`config.mk`:
```
export PLATFORM = asap7
export DESIGN_NAME = spi_slave_rx
export DESIGN_NICKNAME = d
export VERILOG_FILES = /design/src/rtl/spi_slave_rx.sv
export SDC_FILE = /design/constraint.sdc
export NUM_CORES = 1
export LEC_CHECK = 0
export ABC_AREA = 1
export BUFFER_PORTS_ARGS = -buffer_cell BUFx2_ASAP7_75t_R
export CORE_ASPECT_RATIO = 1.1
export CORE_MARGIN = 1
export CORE_UTILIZATION = 55
export CORNER = BC
export CTS_BUF_LIST = BUFx2_ASAP7_75t_R
export CTS_CLUSTER_SIZE = 40
export DETAILED_ROUTE_END_ITERATION = 6
export HOLD_SLACK_MARGIN = 8.0
export PLACE_DENSITY_LB_ADDON = 0.3
export SYNTH_ARGS = -nofsm -noshare
export SYNTH_HDL_FRONTEND = slang
export SYNTH_SLANG_ARGS = --single-unit
```
`constraint.sdc`:
```
# times in ps, capacitances in fF
create_clock -name clk -period 230 [get_ports clk]
set_input_delay 11.5 -clock clk [delete_from_list [all_inputs] [get_ports clk]]
set_output_delay 11.5 -clock clk [all_outputs]
set_load 0.5 [all_outputs]
```
`src/rtl/spi_slave_rx.sv`:
```
// SPI mode-0 slave front end: oversampled deserialiser feeding the DAC frame parser,
// with a byte-wide MISO return path loaded from tx_data.
module spi_slave_rx #(
  parameter int unsigned SYNC_STAGES = 2,
  parameter logic [7:0]  IDLE_TX     = 8'hFF
) (
  input  logic       clk,
  input  logic       reset,
  input  logic       spi_sck,
  input  logic       spi_cs_n,
  input  logic       spi_mosi,
  output logic       spi_miso,
  output logic       spi_miso_oe,
  output logic [7:0] rxd_out,
  output logic       rxd_flag,
  input  logic [7:0] tx_data,
  output logic       tx_load,
  output logic       frame_err,
  output logic       spi_active
);

  localparam int unsigned BYTE_W = 8;
  localparam int unsigned CNT_W  = 3;

  typedef enum logic [1:0] {
    WAIT_IDLE = 2'd0,
    IDLE      = 2'd1,
    ACTIVE    = 2'd2
  } state_t;

  logic [SYNC_STAGES-1:0] sck_sync, cs_sync, mosi_sync;
  logic                   sck_d;
  logic                   sck_s, cs_s, mosi_s;
  logic                   sck_rise, sck_fall;

  state_t              state, state_nxt;
  logic [CNT_W-1:0]    bit_cnt, bit_cnt_nxt;
  logic [BYTE_W-1:0]   rx_shift, rx_shift_nxt;
  logic [BYTE_W-1:0]   tx_shift, tx_shift_nxt;
  logic [BYTE_W-1:0]   rxd_out_nxt;
  logic                rxd_flag_nxt, tx_load_nxt, frame_err_nxt, spi_miso_nxt;

  // Synchronisers reset to 0 so WAIT_IDLE only leaves on a genuine CS-high level.
  always_ff @(posedge clk) begin
    if (reset) begin
      sck_sync  <= '0;
      cs_sync   <= '0;
      mosi_sync <= '0;
      sck_d     <= 1'b0;
    end else begin
      sck_sync  <= {sck_sync[SYNC_STAGES-2:0], spi_sck};
      cs_sync   <= {cs_sync[SYNC_STAGES-2:0], spi_cs_n};
      mosi_sync <= {mosi_sync[SYNC_STAGES-2:0], spi_mosi};
      sck_d     <= sck_s;
    end
  end

  assign sck_s    = sck_sync[SYNC_STAGES-1];
  assign cs_s     = cs_sync[SYNC_STAGES-1];
  assign mosi_s   = mosi_sync[SYNC_STAGES-1];
  assign sck_rise = sck_s & ~sck_d;
  assign sck_fall = ~sck_s & sck_d;

  always_ff @(posedge clk) begin
    if (reset) begin
      state       <= WAIT_IDLE;
      bit_cnt     <= '0;
      rx_shift    <= '0;
      tx_shift    <= '0;
      rxd_out     <= '0;
      rxd_flag    <= 1'b0;
      tx_load     <= 1'b0;
      frame_err   <= 1'b0;
      spi_active  <= 1'b0;
      spi_miso    <= IDLE_TX[7];
      spi_miso_oe <= 1'b0;
    end else begin
      state       <= state_nxt;
      bit_cnt     <= bit_cnt_nxt;
      rx_shift    <= rx_shift_nxt;
      tx_shift    <= tx_shift_nxt;
      rxd_out     <= rxd_out_nxt;
      rxd_flag    <= rxd_flag_nxt;
      tx_load     <= tx_load_nxt;
      frame_err   <= frame_err_nxt;
      spi_active  <= (state_nxt == ACTIVE);
      spi_miso    <= spi_miso_nxt;
      spi_miso_oe <= (state_nxt == ACTIVE);
    end
  end

  // CS release is checked before SCK edges so a coincident rise is dropped.
  always_comb begin
    state_nxt     = state;
    bit_cnt_nxt   = bit_cnt;
    rx_shift_nxt  = rx_shift;
    tx_shift_nxt  = tx_shift;
    rxd_out_nxt   = rxd_out;
    rxd_flag_nxt  = 1'b0;
    tx_load_nxt   = 1'b0;
    frame_err_nxt = 1'b0;
    case (state)
      WAIT_IDLE: begin
        if (cs_s) state_nxt = IDLE;
      end
      IDLE: begin
        if (!cs_s) begin
          state_nxt    = ACTIVE;
          tx_shift_nxt = tx_data;
          tx_load_nxt  = 1'b1;
          bit_cnt_nxt  = '0;
        end
      end
      ACTIVE: begin
        if (cs_s) begin
          state_nxt     = IDLE;
          bit_cnt_nxt   = '0;
          frame_err_nxt = (bit_cnt != '0);
        end else if (sck_rise) begin
          rx_shift_nxt = {rx_shift[BYTE_W-2:0], mosi_s};
          bit_cnt_nxt  = bit_cnt + CNT_W'(1);
          if (bit_cnt == CNT_W'(7)) begin
            rxd_out_nxt  = {rx_shift[BYTE_W-2:0], mosi_s};
            rxd_flag_nxt = 1'b1;
            bit_cnt_nxt  = '0;
            tx_shift_nxt = tx_data;
            tx_load_nxt  = 1'b1;
          end
        end else if (sck_fall && (bit_cnt != '0)) begin
          // The fall right after a byte boundary keeps the fresh MSB on MISO.
          tx_shift_nxt = {tx_shift[BYTE_W-2:0], 1'b0};
        end
      end
      default: state_nxt = WAIT_IDLE;
    endcase
    spi_miso_nxt = (state_nxt == ACTIVE) ? tx_shift_nxt[BYTE_W-1] : IDLE_TX[7];
  end

endmodule

```
==> run metrics, run 1 <==
status=completed; top cell type's share of synthesized area=0.430; io pins=27; drt initial violations=19; antenna viol nets, final=0; WP depth=8; Synth warnings=1; worst setup path class=reg2reg; TritonCTS clock tree=done; area post-placement=29.4 µm²; Starting Density=0.573; Total Power=roughly 0.44 mW; flop and latch count out of synthesis=39; fraction of layout cells with a size suffix above 1=0.382; clock latency on the worst-skew pair=slightly below 40 ps; Clock Tree Buf Depth=2; Routed wire per std cell=about 1.3 µm; area delta synth->final=21.9%; slowest stage delay, CP=roughly 50 ps; Tightest Pin Transition=70.0 ps; Most Frequent Cell on Critical Path=NAND2x2; DIE AREA=around 80 µm²; CTS sink count=39; Mapped Area=26.5 µm²; largest cells by area after synthesis=DFFHQNx1 43%, AOI21x1 11%, INVx1 5.8%, NAND2x1 4.6%, NOR2x1 4.6%; CTS H-tree depth=2; final setup vio count=0; row count=26; CP startpoint kind=flip-flop; dpl ws=~27 ps; commonest cells in the netlist=39 x DFFHQNx1, 35 x INVx1, 24 x AOI21x1; CORE AREA=46.2 µm²; Reg area=11.4 µm²; number of port buffers=26; final instance area=about 32 µm²; FF-to-FF path depth=8; die span in y=around 9.3 µm; fin crit period=around 200 ps; Syn Area/Cell=about 0.13 µm²; r2r startpoint=spi_active; DIE WIDTH=roughly 8.6 µm; RSZ-0062 raised after global routing=false; Synth area leader=DFFHQNx1; global-route wire length before repair=701 µm; TritonRoute pass-1 iters=2; pin count of the biggest net entering global routing=18; GRT Resource Usage Total=0.0670; Setup Skew=3.57 ps; most common cell in the netlist=DFFHQNx1; internal reg-to-reg setup slack=24 ps; predominant post-synthesis flop cell=DFFHQNx1; ant diodes=0; Required @ worst endpoint=around 260 ps; fill count=roughly 250; drc violations=0; Peak supply drop=approximately 2.5 mV; depth of the worst hold-timing path=5; pwr dens=between 10000 and 15000 nW/µm²; CTS resizes=0; crit-path leading delay family=simple AND/OR/NAND/NOR gates; nets@finish=between 200 and 300; Worst path slowest cell=DFFHQNx1; Final Cycle Share=0.895; Leak=around 19 nW; Critical Path Fanout Max=15; worst-path cell chain=INVx4 > NAND2x2 > NOR2x2 > NAND2x2 > INVx6 > NAND2x2 > INVx1 > AOI21x1; grt ovf=0; Worst setup EP type=flip-flop; count of final max-slew check failures=0; root buf cell=BUFx2; dpl hpwl=between 200 and 300 µm; MaxCap Viol Count=0; Final Hold Viols=0; Netlist cell types=27; clk slew on worst S/H paths=28 ps; Worst Path Buf+Inv=3; cells after synthesis=197; vias in the first global route=1702; post-synthesis async set-or-reset flop share=0; WL final=~400 µm; setup ws final=around 24 ps; relative slew slack=0.781; post-synthesis sequential area ratio=0.430; DR vias/cell=5.59; hold_sp=tx_data[6]; syn_nets=210; GP Congestion=just under 0.5; multi-input combinational cell area=between 10 and 15 µm²; worst hold slack=between 9 and 10 ps; via count=between 1500 and 2000; crit path from=spi_active; min-delay worst type=in2reg; sum of negative setup slack=0 ps; Max Clk Rate=4.86 GHz; critical path arrival=about 240 ps; CTS buffer count=5
==> state kept, by name (all words and copies together), names as in the netlist, 2 cells and up <==
register / flops
rxd_out: 8
tx_shift: 8
mosi_sync: 2
sck_sync: 2
cs_sync: 2
bit_cnt: 3
rx_shift: 7
==> layout make-up <==
cell class | count | area share
Tap cell | 52 | 0.0470
Timing Repair Buffer | 61 | 0.139
Clock inverter | 3 | 0.00587
Multi-Input combinational cell | 110 | 0.378
Clock buffer | 5 | 0.0113
Inverter | 41 | 0.0664
Sequential cell | 39 | 0.352
==> worst reg2reg max path, stage by stage (launching register included) <==
cell	delay, ps
DFFHQNx1	51
INVx4	9
NAND2x2	13
NOR2x2	19
NAND2x2	25
INVx6	13
NAND2x2	29
INVx1	25
AOI21x1	12
==> layout by cell type (no fill, tap or decap) <==
cell type,count
NAND2x2,4
INVx5,2
INVx4,1
DFFHQNx1,39
AND2x2,6
OAI21x1,7
AOI211x1,5
OA21x2,12
AND3x1,2
NOR2x2,1
INVx2,3
AOI21x1,24
INVx3,1
INVx6,1
NAND3x1,3
OAI22x1,1
BUFx2,63
NAND2x1,14
BUFx3,3
AND4x1,1
INVx1,35
NOR2x1,14
OA211x2,1
AO21x1,9
INVx8,1
NOR3x1,6
==> what timing repair did <==
item | 4_1_cts | 5_1_grt
endpoints found under the setup margin | 0 | 0
hold endpoints to repair | 22 | 3
hold buffers | 29 | 3
setup buffers | 0 | 0
==> routing by layer <==
metal | up-vias | wire length [µm] | track usage
M2 | 909 | 162 | 0.146
M5 | 0 | 17 | 0.0268
M1 | 743 | - | -
M7 | - | 0 | 0
M6 | 0 | 0 | 0
M3 | 66 | 197 | 0.131
M4 | 21 | 26 | 0.0238
==> path summary, 6_finish.rpt <==
check,endpoint
min,tx_shift[6]
max,rxd_out[7]
max reg2reg,rxd_out[7]
min reg2reg,cs_sync[1]
==> where the power goes <==
part / internal [mW] / total [mW] / switching (mW) / leakage, nW
clock network: 0.0349 / 0.123 / 0.0876 / 0.332
logic: 0.0237 / 0.0493 / 0.0256 / 12.4
registers: 0.259 / 0.264 / 0.00422 / 6.37
total: 0.318 / 0.435 / 0.117 / 19.1
==> through the flow <==
stage | utilization | std cells
finish | 0.698 | 311
global route | 0.698 | 311
CTS | 0.693 | 308
detailed placement | 0.635 | 271
global placement | 0.635 | 271
floorplan | - | 197
==> logic make-up (layout without fill, tap and decap cells) <==
logic type,Yosys count,count (layout),synth area share
buf+inv,48,110,0.110
simple gates,51,51,0.205
flops,39,39,0.430
compound gates,59,59,0.256
Note: power is estimated with default switching activity, not from simulation.
==> inputs of run 2 (changes only) <==
--- a/config.mk
+++ b/config.mk
@@ -9,7 +9,7 @@
 export BUFFER_PORTS_ARGS = -buffer_cell BUFx2_ASAP7_75t_R
 export CORE_ASPECT_RATIO = 1.1
 export CORE_MARGIN = 1
-export CORE_UTILIZATION = 55
+export CORE_UTILIZATION = 50
 export CORNER = BC
 export CTS_BUF_LIST = BUFx2_ASAP7_75t_R
 export CTS_CLUSTER_SIZE = 40
==> run 2 against run 1 <==
Routed wire length decreased by 3.0%. Non-clock buffer count decreased by 4. Sequential cell count unchanged. Total power decreased by 0.18%. First-iteration DRC count increased by 11%. Register-to-register slack got worse by 2 ps.
==> run metrics, run 2 (synthesis results as in run 1) <==
RR Endpoint=rxd_out[7]; Leak=18.9 nW; fin crit period=208 ps; CTS buffer count=5; area delta synth->final=21.0%; clock latency on the worst-skew pair=approximately 39 ps; number of port buffers=26; Tightest Pin Transition=68.4 ps; WL final=between 300 and 400 µm; Worst setup EP type=flip-flop; FF-to-FF path depth=8; depth of the worst hold-timing path=5; DP Cell Count=around 270; sum of negative setup slack=0 ps; Final Cycle Share=0.903; global-route wire length before repair=roughly 690 µm; Logic pwr share=0.110; clk slew on worst S/H paths=25 ps; Max Clk Rate=4.81 GHz; antenna viol nets, final=0; final setup vio count=0; GRT Resource Usage Total=0.0639; dpl hpwl=around 280 µm; relative slew slack=0.786; ant diodes=0; DIE WIDTH=approximately 9 µm; CTS H-tree depth=2; nets@finish=267; TritonRoute pass-1 iters=2; r2r startpoint=spi_active; pwr dens=between 10000 and 15000 nW/µm²; min-delay worst type=in2reg; CORE AREA=50.4 µm²; commonest non-fill, non-tap cell in the layout=BUFx2; sequential share of power=0.606; Routed wire per std cell=between 1 and 1.5 µm; CTS resizes=0; Required @ worst endpoint=between 200 and 300 ps; internal reg-to-reg setup slack=22 ps; DIE AREA=approximately 86 µm²; Peak supply drop=around 2.4 mV; grt ovf=0; DR vias/cell=roughly 5.5; drc violations=0; MaxCap Viol Count=0; Regs by FF count=rxd_out x8, tx_shift x8, rx_shift x7; vias in the first global route=between 1500 and 2000; drt initial violations=21; clock share of power=0.284; most frequent cells in the layout=61 x BUFx2, 39 x DFFHQNx1, 35 x INVx1; die span in y=around 9.6 µm; fin cells=around 310; pin count of the biggest net entering global routing=18; row count=27; count of final max-slew check failures=0; root buf cell=BUFx2; Setup Skew=between 3 and 4 ps; Hold EP=tx_shift[5]; status=completed; Starting Density=0.525; Clock Tree Buf Depth=2; via count=1690; Critical Path Fanout Max=15; P_sw=~0.11 mW; area post-placement=roughly 30 µm²; io pins=27; TritonCTS clock tree=done; fraction of layout cells with a size suffix above 1=0.373; Switching Share=0.255; GP Congestion=0.488; worst setup path class=reg2reg; CP startpoint kind=flip-flop; CTS sink count=39; Post CTS Setup Buffer Count=0; RSZ-0062 raised after global routing=false; internal power=0.324 mW; hold_sp=tx_data[5]; critical path arrival=between 200 and 250 ps; final instance area=between 30 and 40 µm²; Final Hold Viols=0
-- run 2: cell count changes in the layout (fill, tap and decap cells not counted), sizes merged --
cell	delta
BUF	-2
INV	-2
-- run 2: worst max path at each step --
stage | from | to
detailed placement | spi_active | rxd_out[1]
CTS | spi_active | rxd_out[1]
finish | spi_active | rxd_out[7]
floorplan | spi_active | rxd_out[3]
global placement | spi_active | rxd_out[0]
global route | spi_active | rxd_out[0]
-- run 2: power by group through the flow --
stage	sequential, mW	clock [mW]	combinational, mW
global placement	0.274	0	0.0375
detailed placement	0.274	0	0.0375
CTS	0.264	0.126	0.0477
floorplan	0.273	0	0.0304
finish	0.263	0.123	0.0479
global route	0.264	0.133	0.0501
-- run 2: cell type report --
cell class                      count  area [µm²]
Fill cell                         264        18.3
Multi-Input combinational cell    110        12.2
Sequential cell                    39        11.4
Timing Repair Buffer               57        4.20
Inverter                           41        2.14
Tap cell                           54        1.57
Clock buffer                        7       0.510
Clock inverter                      1      0.0583
-- run 2: critical path, cell delays in order (launching register included) --
cell,delay [ps]
DFFHQNx1,51
INVx4,9
NAND2x2,13
NOR2x2,18
NAND2x2,24
INVx6,12
NAND2x2,28
INVx1,23
AOI21x1,12
-- run 2: metal layers --
layer | up-vias | routed length [µm] | share of wire | track usage
M1 | 735 | - | - | -
M2 | 864 | 148 | 0.38 | 0.127
M3 | 68 | 195 | 0.50 | 0.132
M4 | 23 | 30 | 0.077 | 0.0267
M5 | 0 | 18 | 0.046 | 0.0251
M6 | 0 | 0 | 0 | 0
M7 | - | 0 | 0 | 0
-- run 2: metrics by stage --
step           total power [mW]  worst slack, ps   util  hold WS, ps
6_report                  0.435             22.2  0.636         9.79
5_1_grt                   0.447             11.4  0.636         8.49
4_1_cts                   0.437             25.8  0.636         8.40
3_5_place_dp              0.311             27.0  0.584         25.3
3_3_place_gp              0.311             29.5  0.584         25.3
2_1_floorplan             0.304             47.6      -         13.7
-- run 2: what timing repair did --
action | in CTS | in global routing
hold buffers | 28 | 0
endpoints found under the hold margin | 22 | 0
setup endpoints to repair | 0 | 0
==> inputs of run 3 (changes only) <==
--- a/config.mk
+++ b/config.mk
@@ -5,7 +5,7 @@
 export SDC_FILE = /design/constraint.sdc
 export NUM_CORES = 1
 export LEC_CHECK = 0
-export ABC_AREA = 1
+export ABC_AREA = 0
 export BUFFER_PORTS_ARGS = -buffer_cell BUFx2_ASAP7_75t_R
 export CORE_ASPECT_RATIO = 1.1
 export CORE_MARGIN = 1
==> run 3 against run 2 <==
Routed wire length is 6.1% higher. Combinational power decreased by 22%. First-iteration DRC count increased by 140%. Sequential power barely moved. Area after synthesis is 5.0% lower. Final area fell by 5.2%. Clock skew is 0.65 ps higher. Sequential cell count unchanged. Register-to-register slack got worse by 4 ps. Via count up 0.41%. Clock-buffer cell count shrank 2. Global-route usage up 0.31 points.
==> run metrics, run 3 <==
status=completed; DIE WIDTH=between 8 and 9 µm; vias in the first global route=~1700; TritonRoute pass-1 iters=4; internal reg-to-reg setup slack=18 ps; largest cells by area after synthesis=DFFHQNx1 45%, OA211x2 7.4%, INVx1 5.4%, NAND2x1 5.2%, AOI211x1 4.2%; most common cell in the netlist=DFFHQNx1; nets@finish=246; GRT Resource Usage Total=0.0670; grt ovf=0; CORE AREA=around 49 µm²; post-layout util=0.622; crit path from=bit_cnt[1]; wl on M2=around 150 µm; pwr dens=approximately 14000 nW/µm²; crit-path leading delay family=simple AND/OR/NAND/NOR gates; GP Congestion=roughly 0.5; worst setup path class=reg2reg; WL M4=about 31 µm; predominant post-synthesis flop cell=DFFHQNx1; die span in y=9.44 µm; fraction of layout cells with a size suffix above 1=0.470; global-route wire length before repair=about 700 µm; count of final max-slew check failures=0; most frequent cells in the layout=55 x BUFx2, 39 x DFFHQNx1, 31 x INVx1; Worst path slowest cell=DFFHQNx1; drc violations=0; Setup Skew=3.90 ps; critical path arrival=between 200 and 300 ps; Final Cycle Share=0.921; commonest cells in the netlist=39 x DFFHQNx1, 31 x INVx1, 16 x OA211x2; Required @ worst endpoint=271 ps; via count=between 1500 and 2000; sum of negative setup slack=0 ps; CP endpoint=tx_shift[0]; cells after synthesis=between 150 and 200; TritonCTS clock tree=done; Netlist cell types=30; CTS H-tree depth=2; antenna viol nets, final=0; Post CTS Setup Buffer Count=0; fin crit period=between 200 and 250 ps; syn_nets=between 150 and 200; drt initial violations=50; clk slew on worst S/H paths=between 20 and 30 ps; Peak supply drop=roughly 2.4 mV; Leak=~19 nW; DP Cell Count=256; slowest stage delay, CP=between 50 and 60 ps; row count=27; clock latency on the worst-skew pair=40 ps; number of port buffers=26; Synth area leader=DFFHQNx1; commonest non-fill, non-tap cell in the layout=BUFx2; WP depth=6; FF-to-FF path depth=6; min-delay worst type=in2reg; relative slew slack=0.692; Synth warnings=1; DR WL M3=between 200 and 250 µm; post-synthesis sequential area ratio=0.452; RSZ-0062 raised after global routing=false; WL final=about 420 µm; io pins=27; root buf cell=BUFx2; flop and latch count out of synthesis=39; RR Endpoint=tx_shift[0]; Syn Area/Cell=0.137 µm²; pin count of the biggest net entering global routing=25; worst-path cell chain=OR3x1 > OR3x2 > AOI21x1 > NOR2x2 > AO32x1 > BUFx2; CTS buffer count=5; fill count=about 270; final setup vio count=0; CTS sink count=39; Worst setup EP type=flip-flop; ant diodes=0; top cell type's share of synthesized area=0.452; post-synthesis async set-or-reset flop share=0; area delta synth->final=20.8%; Mapped Area=25.2 µm²; Clock Tree Buf Depth=2; Tightest Pin Transition=98.4 ps; MaxCap Viol Count=0; dpl hpwl=between 300 and 400 µm; Critical Path Fanout Max=7; Max Clk Rate=between 4 and 5 GHz; DIE AREA=between 80 and 90 µm²; DR vias/cell=between 5 and 6; fin cells=approximately 290; Starting Density=0.515; CP startpoint kind=flip-flop; r2r startpoint=bit_cnt[1]; Routed wire per std cell=roughly 1.4 µm; Regs by FF count=rxd_out x8, tx_shift x8, rx_shift x7; Worst Path Buf+Inv=1; Final Hold Viols=0
[run 3: cell count changes in the layout (fill, tap and decap cells not counted), sizes merged, moves of 5 or more]
| cell | delta |
|---|---|
| AOI21 | -21 |
| OA211 | +15 |
| AO21 | -8 |
| OR3 | +8 |
| INV | -7 |
| BUF | -6 |
| NOR3 | -6 |
| OA222 | +6 |
| OAI21 | -6 |
| OA21 | -5 |
[run 3: tightest hold or removal path, delay by kind of cell]
| kind | cells | cell delay [ps] |
|---|---|---|
| buf+inv | 3 | 43 |
| compound gates | 1 | 8 |
[run 3: report_power, final]
| part | internal [mW] | switching [mW] |
|---|---|---|
| combinational | 0.0198 | 0.0174 |
| sequential | 0.259 | 0.00357 |
| clock | 0.0379 | 0.0933 |
[run 3: kinds of logic (layout without fill, tap and decap cells)]
kind of cell    Yosys count  in the layout  synth area share
compound gates           44             44             0.237
xor+xnor                  1              1           0.00638
buf+inv                  42             93            0.0904
flops                    39             39             0.452
simple gates             57             57             0.214
[run 3: layout make-up]
cell class	count	area, µm²	share of cell area
timing repair buffer	53	3.91	0.129
inverter	32	1.41	0.0465
multi-input combinational	102	11.5	0.379
clock buffer	5	0.365	0.0120
clock inverter	3	0.248	0.00816
tap	54	1.57	0.0518
sequential	39	11.4	0.374
[run 3: stage by stage]
stage          hold slack, ps  cell area, µm²  power (mW)  setup slack, ps
2_1_floorplan            13.7            25.2       0.296             41.4
6_report                 9.95            30.4       0.431             18.2
3_5_place_dp             25.5            28.0       0.302             28.1
5_1_grt                  9.41            30.4       0.441             10.9
4_1_cts                  9.13            30.4       0.432             19.9
3_3_place_gp             25.3            28.0       0.302             32.8
[run 3: how the worst min path moves through the flow]
stage / startpoint / end / slack [ps] / cells past startpoint
floorplan: spi_cs_n / cs_sync[0] / 14 / 1
global placement: spi_cs_n / cs_sync[0] / 25 / 2
detailed placement: spi_sck / sck_sync[0] / 25 / 2
CTS: reset / bit_cnt[2] / 9 / 4
global route: reset / bit_cnt[2] / 9 / 4
finish: reset / bit_cnt[2] / 10 / 4
[run 3: timing repair]
item,CTS,global route
gates resized for setup,0,0
hold buffers,24,0
endpoints found under the hold margin,16,0
[run 3: metal layers]
| layer | vias up | GRT usage | share of wire |
|---|---|---|---|
| M1 | 719 | - | - |
| M2 | 886 | 0.132 | 0.37 |
| M3 | 73 | 0.143 | 0.52 |
| M4 | 19 | 0.0283 | 0.075 |
| M5 | 0 | 0.0226 | 0.031 |
| M6 | 0 | 0 | 0 |
| M7 | - | 0 | 0 |
